## src/rtl/booth_mul_32_pkg.sv

```systemverilog
// Shared constants for the radix-2 Booth multiplier: state encodings,
// default operand width and Booth pair decode values.
package booth_mul_32_pkg;

    localparam int unsigned DEF_WIDTH = 32;

    localparam logic [1:0] ST_IDLE = 2'd0;
    localparam logic [1:0] ST_RUN  = 2'd1;
    localparam logic [1:0] ST_DONE = 2'd2;

    // {Q[0], q_-1} decode
    localparam logic [1:0] PAIR_NOP0 = 2'b00;
    localparam logic [1:0] PAIR_ADD  = 2'b01;
    localparam logic [1:0] PAIR_SUB  = 2'b10;
    localparam logic [1:0] PAIR_NOP1 = 2'b11;

endpackage

```

## src/rtl/booth_addsub_33.sv

```systemverilog
// 33-bit ripple-carry add/subtract for the Booth accumulator.
// Subtract inverts b and injects carry-in = 1.
module booth_addsub_33 #(
    parameter int unsigned W = 33
) (
    input  logic [W-1:0] a,
    input  logic [W-1:0] b,
    input  logic         sub,
    output logic [W-1:0] sum
);

    logic [W-1:0] b_eff;
    logic [W-1:0] carry;

    // Chain of full adders, carry rippling from bit 0 upward
    always_comb begin
        b_eff    = b ^ {W{sub}};
        carry    = '0;
        carry[0] = sub;
        sum      = '0;
        for (int unsigned i = 0; i < W; i++) begin
            sum[i] = a[i] ^ b_eff[i] ^ carry[i];
            if (i + 1 < W) begin
                carry[i+1] = (a[i] & b_eff[i]) | (carry[i] & (a[i] ^ b_eff[i]));
            end
        end
    end

endmodule

```

## src/rtl/booth_mul_32.sv

```systemverilog
// Sequential radix-2 Booth multiplier, signed 32x32 -> 64-bit {hi,lo}.
// One Booth step per RUN cycle; done pulses for one cycle when hi/lo are valid.
// Optional macro BOOTH_EARLY_EXIT_EN collapses the trailing run of
// no-add steps into one arithmetic shift and finishes early.
module booth_mul_32
    import booth_mul_32_pkg::*;
#(
    parameter int unsigned WIDTH = DEF_WIDTH
) (
    input  logic             clock,
    input  logic             clear,
    input  logic             start,
    input  logic [WIDTH-1:0] multiplicand,
    input  logic [WIDTH-1:0] multiplier,
    output logic             busy,
    output logic             done,
    output logic [WIDTH-1:0] hi,
    output logic [WIDTH-1:0] lo
);

    localparam int unsigned CW = $clog2(WIDTH);

    logic [1:0]     state;
    logic [WIDTH:0] a_reg;
    logic [WIDTH:0] m_reg;
    logic [WIDTH-1:0] q_reg;
    logic           q_m1;
    logic [CW-1:0]  count;

    logic [1:0]     pair;
    logic           do_sub;
    logic [WIDTH:0] sum;
    logic [WIDTH:0] step_a;

    logic [WIDTH:0]   run_a;
    logic [WIDTH-1:0] run_q;
    logic             run_qm1;
    logic             run_last;

    assign pair   = {q_reg[0], q_m1};
    assign do_sub = (pair == PAIR_SUB);

    booth_addsub_33 #(.W(WIDTH + 1)) u_addsub (
        .a   (a_reg),
        .b   (m_reg),
        .sub (do_sub),
        .sum (sum)
    );

`ifdef BOOTH_EARLY_EXIT_EN
    logic [WIDTH-1:0]          live_mask;
    logic                      early;
    logic [CW:0]               shift_amt;
    logic signed [2*WIDTH:0]   aq;
    logic signed [2*WIDTH:0]   aq_shifted;

    // Remaining multiplier bits sit in q_reg[WIDTH-1-count:0]; if they all
    // match q_-1 every remaining pair is 00/11, i.e. a pure shift.
    always_comb begin
        live_mask  = {WIDTH{1'b1}} >> count;
        early      = (((q_reg ^ {WIDTH{q_m1}}) & live_mask) == '0);
        shift_amt  = (CW + 1)'(WIDTH) - {1'b0, count};
        aq         = {a_reg, q_reg};
        aq_shifted = aq >>> shift_amt;
    end
`endif

    // Next accumulator/multiplier values for one RUN cycle
    always_comb begin
        if (pair == PAIR_ADD || pair == PAIR_SUB) begin
            step_a = sum;
        end else begin
            step_a = a_reg;
        end
        run_a    = {step_a[WIDTH], step_a[WIDTH:1]};
        run_q    = {step_a[0], q_reg[WIDTH-1:1]};
        run_qm1  = q_reg[0];
        run_last = (count == CW'(WIDTH - 1));
`ifdef BOOTH_EARLY_EXIT_EN
        if (early) begin
            run_a    = aq_shifted[2*WIDTH:WIDTH];
            run_q    = aq_shifted[WIDTH-1:0];
            run_last = 1'b1;
        end
`endif
    end

    // Control FSM, shift register, step counter and result registers
    always_ff @(posedge clock) begin
        if (clear) begin
            state <= ST_IDLE;
            a_reg <= '0;
            m_reg <= '0;
            q_reg <= '0;
            q_m1  <= 1'b0;
            count <= '0;
            hi    <= '0;
            lo    <= '0;
        end else begin
            case (state)
                ST_IDLE, ST_DONE: begin
                    if (start) begin
                        m_reg <= {multiplicand[WIDTH-1], multiplicand};
                        q_reg <= multiplier;
                        a_reg <= '0;
                        q_m1  <= 1'b0;
                        count <= '0;
                        state <= ST_RUN;
                    end else begin
                        state <= ST_IDLE;
                    end
                end
                ST_RUN: begin
                    a_reg <= run_a;
                    q_reg <= run_q;
                    q_m1  <= run_qm1;
                    count <= count + 1'b1;
                    if (run_last) begin
                        state <= ST_DONE;
                        hi    <= run_a[WIDTH-1:0];
                        lo    <= run_q;
                    end
                end
                default: state <= ST_IDLE;
            endcase
        end
    end

    assign busy = (state == ST_RUN);
    assign done = (state == ST_DONE);

endmodule

```

## config.mk

```make
export PLATFORM = ihp-sg13g2
export DESIGN_NAME = booth_mul_32
export DESIGN_NICKNAME = d
export VERILOG_FILES = /design/src/rtl/booth_mul_32_pkg.sv /design/src/rtl/booth_addsub_33.sv /design/src/rtl/booth_mul_32.sv
export SDC_FILE = /design/constraint.sdc
export NUM_CORES = 1
export LEC_CHECK = 0
export BUFFER_PORTS_ARGS = -buffer_cell sg13g2_buf_2
export CAP_MARGIN = 20
export CORE_AREA = 20 20 246 249
export DETAILED_ROUTE_END_ITERATION = 7
export DIE_AREA = 0 0 266 269
export GPL_TIMING_DRIVEN = 0
export PLACE_DENSITY_LB_ADDON = 0.2
export SLEW_MARGIN = 40
export SYNTH_ARGS = -nofsm -noshare
export SYNTH_HDL_FRONTEND = slang
export SYNTH_SLANG_ARGS = --single-unit
```

## constraint.sdc

```tcl
create_clock -name clock -period 2.65 [get_ports clock]
set_input_delay 0.265 -clock clock [delete_from_list [all_inputs] [get_ports clock]]
set_output_delay 0.265 -clock clock [all_outputs]
set_load 0.01 [all_outputs]
```

==> results of run 1 <==
-- where the power goes --
part	switching, W	total, W	internal, W
registers	0.0000253	0.00355	0.00353
logic	0.000458	0.000733	0.000275
clock network	0.000921	0.00272	0.00180
-- routing by layer --
| layer | part of all wire, % | wire (um) | global-route usage (%) |
|---|---|---|---|
| Metal5 | 0.13 | 70 | 0 |
| Metal4 | 5.4 | 2930 | 0.274 |
| Metal3 | 44 | 23900 | 16.0 |
| Metal2 | 51 | 27800 | 24.3 |
-- synthesized netlist by cell type, types with 6 or more instances --
cell type  number  share of area [%]
nand2_1       292                 10
a21oi_1       208                9.3
dfrbpq_1      168                 41
buf_1         148                5.3
nor2_1        146                5.2
o21ai_1        78                3.5
a22oi_1        68                3.6
xnor2_1        68                4.9
inv_1          44                1.2
nand3_1        40                1.8
nor2b_1        28                1.3
and2_1         26                1.2
a221oi_1       21                1.5
nand2b_1       21               0.94
a21o_1         20                1.3
nor3_1         20               0.90
mux2_1         15                1.3
xor2_1         14                1.0
or2_1          12               0.54
nand3b_1       11               0.69
nor4_1         10               0.54
or3_1           7               0.44
nand4_1         6               0.32
-- stage by stage --
stage / TNS, ns / std cells
2_1_floorplan: 0 / 1665
4_1_cts: -0.661 / 2000
6_report: -2.25 / 2020
3_5_place_dp: -38.52 / 1897
5_1_grt: -7.57 / 2020
3_3_place_gp: -6.09 / 1796
-- cell usage in the layout, fill, tap and decap left out, types with 68 or more instances in the layout --
cell / instances
a21oi_1: 196
a22oi_1: 68
buf_1: 281
buf_2: 154
dfrbpq_1: 166
nand2_1: 289
nor2_1: 144
o21ai_1: 78
tiehi: 168
xnor2_1: 68
-- cell type report --
cell class	instances	share of cell area, %
Multi-Input combinational cell	1128	41.4
Sequential cell	168	31.8
Timing Repair Buffer	300	10.4
Clock buffer	49	5.80
Buffer	155	4.84
Tie cell	168	4.70
Inverter	44	0.924
Clock inverter	8	0.168
-- repair_timing --
item | CTS | global route
setup endpoints to repair | 66 | 48
gates resized for setup | 51 | 38
endpoints found under the hold margin | 0 | 0
pin swaps | 31 | 43
setup buffers | 47 | 23
-- logic make-up after synthesis --
logic type             count (synthesis)  synth area share (%)
AND/OR/NAND/NOR                      632                  25.2
flip-flops                           168                  40.7
other                                  1                0.0359
XOR/XNOR                              82                  5.88
multiplexers                          18                  1.91
AO/OA/AOI/OAI                        396                  19.3
buffers and inverters                201                  7.04
-- worst max-delay path: cells and delay by family (launching register included) --
family | cells | cell delay [ns]
AO/OA/AOI/OAI | 8 | 0.79
buffers and inverters | 8 | 0.73
flip-flops | 1 | 0.21
multiplexers | 1 | 0.23
AND/OR/NAND/NOR | 5 | 0.69
-- how the worst max path moves through the flow --
| stage | slack [ns] | endpoint | cells after the start | from |
|---|---|---|---|---|
| CTS | -0.11 | a_reg[29]$_SDFFE_PP0P_ | 21 | q_reg[0]$_SDFFE_PP0P_ |
| global route | -0.36 | a_reg[29]$_SDFFE_PP0P_ | 19 | m_reg[15]$_SDFFE_PP0P_ |
| global placement | -0.34 | hi[30]$_SDFFE_PP0P_ | 17 | q_reg[0]$_SDFFE_PP0P_ |
| floorplan | 0.23 | a_reg[29]$_SDFFE_PP0P_ | 18 | q_reg[0]$_SDFFE_PP0P_ |
| finish | -0.15 | hi[28]$_SDFFE_PP0P_ | 22 | q_reg[0]$_SDFFE_PP0P_ |
| detailed placement | -0.99 | hi[1]$_SDFFE_PP0P_ | 18 | q_reg[0]$_SDFFE_PP0P_ |
==> metrics.cfg, run 1 <==
[outcome]
status = finished, violations left
violations = max-fanout violations, negative setup slack

[global_route]
grt_usage_pct = 9.97
globalRouteOverflowTotal = 0
grt_pass1_wl_um = 82500
grt_max_degree = 17
antenna_found_initial = 0
first_global_vias = 11600

[yosys]
netlist_area_mm2 = 0.0202
yosys_warnings = 1
synth_ff_type = dfrbpq_1
avgSynthCellArea_um2 = 13.5
ys_ff_latch = 168
synth_cell_type_count = 36
netlist_instances = 1498
synth_seq_area_share_pct = 40.7

[final_layout]
ff_latch_area_mm2 = 0.00823
postLayoutCoreUtil_pct = 51.5
synthToLayoutAreaGrowth_pct = 28.0
fillCellCount = 3051
final_nets = 2081
finalInstanceArea_mm2 = 0.0259
drive_gt1_share_pct = 12.8
multi_input_area_mm2 = 0.0107
antenna_cells = 0

[power]
p_per_area_mw_per_mm2 = 270
leakage_nw = 1640
peakVddDrop_mv = 9.47
p_total_w = 0.00701

[sta]
hold_viol_final = 0
max_freq_ghz = 0.357
relSlewSlack_pct = 80.3
rsz0062_at_grt = yes
fin_ws_ns = -0.151
fin_crit_ns = 2.80
slew_viol_final = 0
worst_pin_slew_ns = 0.495
timing.clock.skew_ns = 0.00960
setup_viol = 24
min_period_over_period_pct = 106
drv_fanout = 1
worst_hold_slack_ns = 0.0574

[worst_hold_path]
hold-path-cell-count = 3
hold_class = input port to flop
hold_start = multiplicand[30]
holdPathEnd = m_reg[30]$_SDFFE_PP0P_

[critical_path]
worstPathRequired_ns = 2.89
r2r-start = q_reg[0]$_SDFFE_PP0P_
path_cells = nor2b_2, buf_8, buf_16, buf_16, buf_16, nand3_1, nand2_1, nand4_1, a221oi_1, a221oi_1, buf_2, o21ai_1, buf_2, a221oi_1, buf_2, o21ai_1, a21o_1, buf_8, a21oi_1, nor4_2, mux2_1, o21ai_1
cpMaxStageDelayCell = mux2_1
slowest_delay_ns = 0.23
r2r_setup_slack_ns = -0.15
rr_endpoint = hi[28]$_SDFFE_PP0P_
cp-start-kind = flop
arrival_ns = 3.04
r2r_cells = 22
crit_type = flop to flop
crit_fanout = 8
end_kind = flop

[route]
first_iter_violations = 714
antenna_left = 0
drcViolationCount = 0
routed_wl_um = 54600
first_pass_iters = 5
viasPerCell = 5.81
vias = 11700
routedWlPerCell_um = 27.1

[cts]
clk_pin_slew_worst_paths_ns = 0.04
cts_root_buf = buf_8
clkLatencyLatePin_ns = 0.38
clk_path_buf_depth = 3
ctsHoldBuffers = 0
htreeDepth = 5
numClockSinks = 168
numCtsBuffers = 49
cts_tree = done

[floorplanning]
row_count = 59
pin_count = 133
dieArea_mm2 = 0.0716
taps = 0
fp.dieW_um = 266
initial_core_util_pct = 40.2
core_area_mm2 = 0.0503
dieHeight_um = 269

[placement]
dp_hpwl_um = 42600
dpl_worst_slack_ns = -0.989
port_buffers = 131
dpl_cell_area_mm2 = 0.0234
place_congestion = 0.530

[job]
drv_cap = 0

Power figures use the tool's default switching activity.
==> inputs of run 2 (changes only) <==
CORE_AREA = 20 20 205 208   (was 20 20 246 249)
DIE_AREA = 0 0 225 228   (was 0 0 266 269)
==> run 2 against run 1 <==
Effect of this change: the run still ends with max-fanout violations, negative setup slack unresolved; maximum frequency down 1.0%; routed wire length down 1.0%; combinational power down 0.8%; die area down 28%; first-iteration DRC count up 49%; via count up 5.3%; sequential cell count unchanged; non-clock buffer count down 5; count of clock-buffer cells in the layout unchanged; core utilization up 24 points; largest power group unchanged.
==> metrics.cfg, run 2 (synthesized netlist as in run 1, its figures left out) <==
[cts]
htreeDepth = 5  ; unchanged
cts_root_buf = buf_8
numClockSinks = 168  ; unchanged
numCtsBuffers = 49  ; unchanged
ctsHoldBuffers = 0  ; unchanged
cts_tree = done
clk_pin_slew_worst_paths_ns = 0.04  ; about the same
clk_path_buf_depth = 3  ; unchanged
clkLatencyLatePin_ns = 0.38  ; about the same

[critical_path]
r2r_setup_slack_ns = -0.18  ; -0.03 ns
r2r_cells = 21  ; -4.5%
cpMaxStageDelayCell = mux2_1
cp-start-kind = flop
crit_end = hi[27]$_SDFFE_PP0P_
arrival_ns = 3.07  ; +0.03 ns
crit_type = flop to flop
crit_fanout = 7  ; -1
cp-startpoint = q_reg[0]$_SDFFE_PP0P_
slowest_delay_ns = 0.22  ; about the same
rr_endpoint = hi[27]$_SDFFE_PP0P_
path_cells = buf_1, nand2b_1, buf_4, xnor2_1, buf_2, a21oi_2, o21ai_1, a221oi_1, a221oi_1, buf_2, o21ai_1, buf_2, a221oi_1, buf_2, o21ai_1, buf_1, a21oi_2, xnor2_1, mux2_1, mux2_1, o21ai_1
worstPathRequired_ns = 2.89  ; about the same
end_kind = flop
r2r-start = q_reg[0]$_SDFFE_PP0P_

[placement]
port_buffers = 131  ; unchanged
place_congestion = 0.517  ; -2.4%
dpl_worst_slack_ns = -0.742  ; +0.247 ns
dp_hpwl_um = 40800  ; -4.2%
dp_cells = 1897  ; unchanged

[power]
p_per_area_mw_per_mm2 = 271  ; +0.22%
swShare_pct = 19.9  ; -0.19 points
p_total_w = 0.00698  ; -0.46%
p_int_w = 0.00559  ; -0.21%
leakage_nw = 678  ; -59%
p_switching_w = 0.00138  ; -1.4%
clkPwrFrac_pct = 38.7  ; -0.2 points
power_frac_comb_pct = 10.4  ; about the same
p_seq_share_pct = 50.9  ; +0.2 points
peakVddDrop_mv = 6.72  ; -29%

[floorplanning]
dieHeight_um = 228  ; -15%
pin_count = 133  ; unchanged
dieArea_mm2 = 0.0513  ; -28%
core_area_mm2 = 0.0342  ; -32%
fp.dieW_um = 225  ; -15%
row_count = 49  ; -17%
initial_core_util_pct = 59.2  ; +19 points
taps = 0  ; unchanged

[global_route]
first_global_vias = 11700  ; +0.66%
grt.metal2_usage_pct = 33.3  ; +9.0 points
gr-usage-metal3_pct = 21.6  ; +5.6 points
grt_pass1_wl_um = 81200  ; -1.6%
globalRouteOverflowTotal = 0  ; unchanged
grt_max_degree = 17  ; unchanged
grtUsagemetal4_pct = 1.18  ; +0.90 points
antenna_found_initial = 0  ; unchanged
busiest_layer = Metal2
grt_usage_pct = 13.7  ; +3.7 points

[sta]
setup_viol = 20  ; -17%
fin_crit_ns = 2.83  ; +0.0292 ns
slew_viol_final = 0  ; unchanged
drv_fanout = 1  ; unchanged
max_freq_ghz = 0.353  ; -1.0%
relSlewSlack_pct = 82.3  ; +2.1 points
hold_viol_final = 0  ; unchanged
worst_hold_slack_ns = 0.0567  ; -0.000684 ns
worst_pin_slew_ns = 0.443  ; -0.0519 ns
min_period_over_period_pct = 107  ; +1.1 points
timing.clock.skew_ns = 0.0120  ; +0.00244 ns
rsz0062_at_grt = yes
fin_ws_ns = -0.181  ; -0.0292 ns
fin_tns_setup_ns = -1.80  ; +0.444 ns

[final_layout]
final_nets = 2076  ; -0.24%
final_cell_mix = 290 x nand2_1, 278 x buf_1, 197 x a21oi_1
fillCellCount = 1605  ; -47%
fin_cells = 2015  ; -0.25%
final_common_cell = nand2_1
drive_gt1_share_pct = 12.5  ; -0.32 points
antenna_cells = 0  ; unchanged
synthToLayoutAreaGrowth_pct = 27.2

[route]
vias = 12400  ; +5.3%
antenna_left = 0  ; unchanged
routed_wl_um = 54100  ; -1.0%
first_pass_iters = 6  ; +1
drcViolationCount = 0  ; unchanged
viasPerCell = 6.14  ; +5.5%
first_iter_violations = 1067  ; +49%
routedWlPerCell_um = 26.8  ; -0.77%

[job]
drv_cap = 0  ; unchanged

[outcome]
status = finished, violations left
violations = max-fanout violations, negative setup slack

[worst_hold_path]
hold_class = input port to flop

## run 2: per-layer routing
layer / wire length, um / vias up
Metal1: - / 6028
Metal2: 25100 / 5504
Metal3: 23700 / 784
Metal4: 4890 / 51
Metal5: 371 / -
## run 2: power by group through the flow
stage | logic [W] | clock network (W) | registers [W]
after detailed placement | 0.000653 | 0 | 0.00358
after global placement | 0.000593 | 0 | 0.00358
after global routing | 0.000790 | 0.00281 | 0.00356
after CTS | 0.000693 | 0.00270 | 0.00355
final | 0.000727 | 0.00270 | 0.00355
after floorplan | 0.000438 | 0 | 0.00357
## run 2: critical path, delay by kind of cell, from the launching register on
family / cells / cell delay [ns]
flip-flops: 1 / 0.20
AND/OR/NAND/NOR: 1 / 0.06
multiplexers: 2 / 0.37
buffers and inverters: 7 / 0.77
XOR/XNOR: 2 / 0.26
AO/OA/AOI/OAI: 9 / 1.03
## run 2: worst min path at each step
stage | start | endpoint | slack (ns) | cells past startpoint
global placement | lo[30]$_SDFFE_PP0P_ | lo[30]$_SDFFE_PP0P_ | 0.29 | 2
detailed placement | lo[17]$_SDFFE_PP0P_ | lo[17]$_SDFFE_PP0P_ | 0.29 | 2
global route | multiplicand[7] | m_reg[7]$_SDFFE_PP0P_ | 0.03 | 3
finish | multiplicand[5] | m_reg[5]$_SDFFE_PP0P_ | 0.06 | 3
CTS | multiplicand[7] | m_reg[7]$_SDFFE_PP0P_ | 0.03 | 3
floorplan | q_reg[31]$_SDFFE_PP0P_ | lo[30]$_SDFFE_PP0P_ | 0.28 | 2
## run 2: layout make-up
| type | instances | area, um^2 | share of cell area (%) |
|---|---|---|---|
| multi-input cells | 1128 | 10700 | 41.6 |
| flip-flops and latches | 168 | 8230 | 32.0 |
| repair buffers | 296 | 2580 | 10.0 |
| clock buffers | 49 | 1500 | 5.84 |
| tie cells | 168 | 1220 | 4.74 |
| plain buffers | 154 | 1210 | 4.70 |
| inverters | 44 | 240 | 0.930 |
| clock inverters | 8 | 43.5 | 0.169 |
## run 2: repair_timing
item / 4_1_cts / 5_1_grt
gates resized for setup: 40 / 34
endpoints found under the setup margin: 61 / 52
setup buffers: 55 / 28
pin swaps: 39 / 47
## run 2: per-stage QoR
stage	utilization, %	instance area [um^2]
global route	75.2	25700
floorplan	-	21500
global placement	66.2	22600
finish	75.2	25700
detailed placement	68.3	23400
CTS	74.7	25600
==> inputs of run 3 (changes only) <==
==> constraint.sdc (replaced) <==
create_clock -name clock -period 2.65 [get_ports clock]
set_input_delay 0.1325 -clock clock [delete_from_list [all_inputs] [get_ports clock]]
set_output_delay 0.1325 -clock clock [all_outputs]
set_load 0.01 [all_outputs]
==> run 3 against run 2 <==
Effect of this change: the flow still finishes with violations (max-fanout violations, negative setup slack); cell area grew 3.8%; routed wire length grew 3.4%; clock power is essentially flat; maximum frequency shrank 0.91%; critical endpoint is now a_reg[28]$_SDFFE_PP0P_; highest routed layer unchanged.
==> metrics.cfg, run 3 (synthesized netlist as in run 1, its figures left out) <==
[outcome]
status = finished, violations left
violations = max-fanout violations, negative setup slack

[sta]
rsz0062_at_grt = yes
timing.clock.skew_ns = 0.0257  ; +0.0137 ns
worst_pin_slew_ns = 0.441  ; -0.00267 ns
hold_viol_final = 0  ; unchanged
fin_ws_ns = -0.207  ; -0.0259 ns
max_freq_ghz = 0.350  ; -0.91%
drv_fanout = 1  ; unchanged
relSlewSlack_pct = 82.4  ; +0.11 points
min_period_over_period_pct = 108  ; +0.98 points
fin_crit_ns = 2.86  ; +0.0259 ns
slew_viol_final = 0  ; unchanged
setup_viol = 27  ; +35%

[power]
p_per_area_mw_per_mm2 = 264  ; -2.7%
peakVddDrop_mv = 7.10  ; +5.6%
leakage_nw = 646  ; -4.7%

[cts]
htreeDepth = 5  ; unchanged
numClockSinks = 168  ; unchanged
cts_root_buf = buf_8
cts_tree = done
numCtsBuffers = 49  ; unchanged
clk_pin_slew_worst_paths_ns = 0.03  ; about the same
clkLatencyLatePin_ns = 0.39  ; about the same
clk_path_buf_depth = 3  ; unchanged

[route]
drcViolationCount = 0  ; unchanged
antenna_left = 0  ; unchanged
first_iter_violations = 1129  ; +5.8%
vias = 12800  ; +3.8%
viasPerCell = 6.18  ; +0.70%
routed_wl_um = 55900  ; +3.4%
first_pass_iters = 5  ; -1
routedWlPerCell_um = 26.9  ; +0.28%

[critical_path]
r2r-start = q_reg[0]$_SDFFE_PP0P_
slowest_delay_ns = 0.22  ; about the same
critical-path-top-delay-family = compound AO/OA/AOI/OAI gates
path_buf_inv = 8  ; +1
path_cells = nor2b_2, buf_8, buf_16, a21oi_2, a21o_1, a221oi_1, buf_1, a21o_1, a221oi_1, buf_2, o21ai_1, buf_2, a221oi_1, buf_2, o21ai_1, a21o_1, buf_8, a21oi_2, nor4_2, buf_1, nand3b_1, nand3_1
rr_endpoint = a_reg[28]$_SDFFE_PP0P_
arrival_ns = 3.10  ; +0.03 ns
r2r_cells = 22  ; +4.8%
cpMaxStageDelayCell = a221oi_1
worstPathRequired_ns = 2.89  ; about the same
end_kind = flop
crit_type = flop to flop
crit_fanout = 8  ; +1
r2r_setup_slack_ns = -0.21  ; -0.03 ns
cp-start-kind = flop

[final_layout]
final_cell_mix = 290 x nand2_1, 285 x buf_1, 199 x a21oi_1
fin_cells = 2078  ; +3.1%
final_common_cell = nand2_1
fillCellCount = 1494  ; -6.9%
antenna_cells = 0  ; unchanged
drive_gt1_share_pct = 12.0  ; -0.52 points
final_nets = 2139  ; +3.0%
synthToLayoutAreaGrowth_pct = 31.9
finalInstanceArea_mm2 = 0.0267  ; +3.8%
postLayoutCoreUtil_pct = 78.0  ; +2.8 points

[global_route]
grt_max_degree = 17  ; unchanged
antenna_found_initial = 0  ; unchanged
grt_pass1_wl_um = 83600  ; +3.0%
grt_usage_pct = 14.1  ; +0.39 points
globalRouteOverflowTotal = 0  ; unchanged
first_global_vias = 12100  ; +3.0%

[placement]
dpl_cell_area_mm2 = 0.0234  ; unchanged
port_buffers = 131  ; unchanged
place_congestion = 0.517  ; unchanged
dp_hpwl_um = 40800  ; unchanged
dp_cells = 1897  ; unchanged

[floorplanning]
taps = 0  ; unchanged
dieHeight_um = 228  ; unchanged
fp.dieW_um = 225  ; unchanged
dieArea_mm2 = 0.0513  ; unchanged
pin_count = 133  ; unchanged
initial_core_util_pct = 59.2  ; unchanged
row_count = 49  ; unchanged
core_area_mm2 = 0.0342  ; unchanged

[worst_hold_path]
holdPathEnd = q_reg[0]$_SDFFE_PP0P_
hold_class = input port to flop
hold_start = multiplier[0]
hold-path-cell-count = 5  ; +2

[job]
drv_cap = 0  ; unchanged

==> run 3: how the worst max path moves through the flow <==
stage                                      from                      to  cells after the start
final                     q_reg[0]$_SDFFE_PP0P_  a_reg[28]$_SDFFE_PP0P_                     22
after global routing      q_reg[0]$_SDFFE_PP0P_  a_reg[28]$_SDFFE_PP0P_                     22
after CTS                 q_reg[0]$_SDFFE_PP0P_  a_reg[29]$_SDFFE_PP0P_                     23
after detailed placement  q_reg[0]$_SDFFE_PP0P_     hi[27]$_SDFFE_PP0P_                     20
after global placement    q_reg[0]$_SDFFE_PP0P_     hi[27]$_SDFFE_PP0P_                     17
after floorplan           q_reg[0]$_SDFFE_PP0P_  a_reg[29]$_SDFFE_PP0P_                     18
==> run 3: through the flow <==
step	setup WS [ns]	setup TNS (ns)	hold WS (ns)	total power (W)
finish	-0.207	-3.43	0.0107	0.00704
global placement	-0.309	-3.71	0.287	0.00417
detailed placement	-0.742	-25.50	0.289	0.00423
CTS	-0.0821	-0.519	0.00167	0.00699
global route	-0.346	-7.07	0.00426	0.00723
floorplan	0.231	0	0.238	0.00401
==> run 3: metal layers <==
layer	GRT usage, %	vias to the layer above	wire length, um
Metal1	-	6156	-
Metal2	34.6	5802	26300
Metal3	22.0	849	24000
Metal4	1.10	36	5270
Metal5	0.134	-	339
==> run 3: layout make-up <==
cell class | count | area, um^2 | area share [%]
tie | 168 | 1220 | 4.56
clock buffer | 49 | 1500 | 5.63
multi-input combinational | 1128 | 10700 | 40.1
inverter | 44 | 240 | 0.897
clock inverter | 8 | 43.5 | 0.163
timing repair buffer | 359 | 3550 | 13.3
buffer | 154 | 1210 | 4.52
sequential | 168 | 8230 | 30.8
==> run 3: repair_timing <==
action,in CTS,in global routing
gates resized for setup,40,29
pin swaps,39,46
hold buffers,58,1
setup endpoints to repair,61,52
setup buffers,55,31
endpoints found under the hold margin,58,1
==> run 3: worst register-to-register path: cells and delay by family, from the launching register on <==
family                 cells  stage delay [ns]
flip-flops                 1             0.20
AO/OA/AOI/OAI             10             1.13
AND/OR/NAND/NOR            4             0.49
buffers and inverters      8             0.89
==> run 3: power breakdown <==
| group | switching, W | total, W | internal (W) |
|---|---|---|---|
| logic | 0.000475 | 0.000786 | 0.000310 |
| clock network | 0.000904 | 0.00270 | 0.00180 |
| registers | 0.0000268 | 0.00355 | 0.00353 |
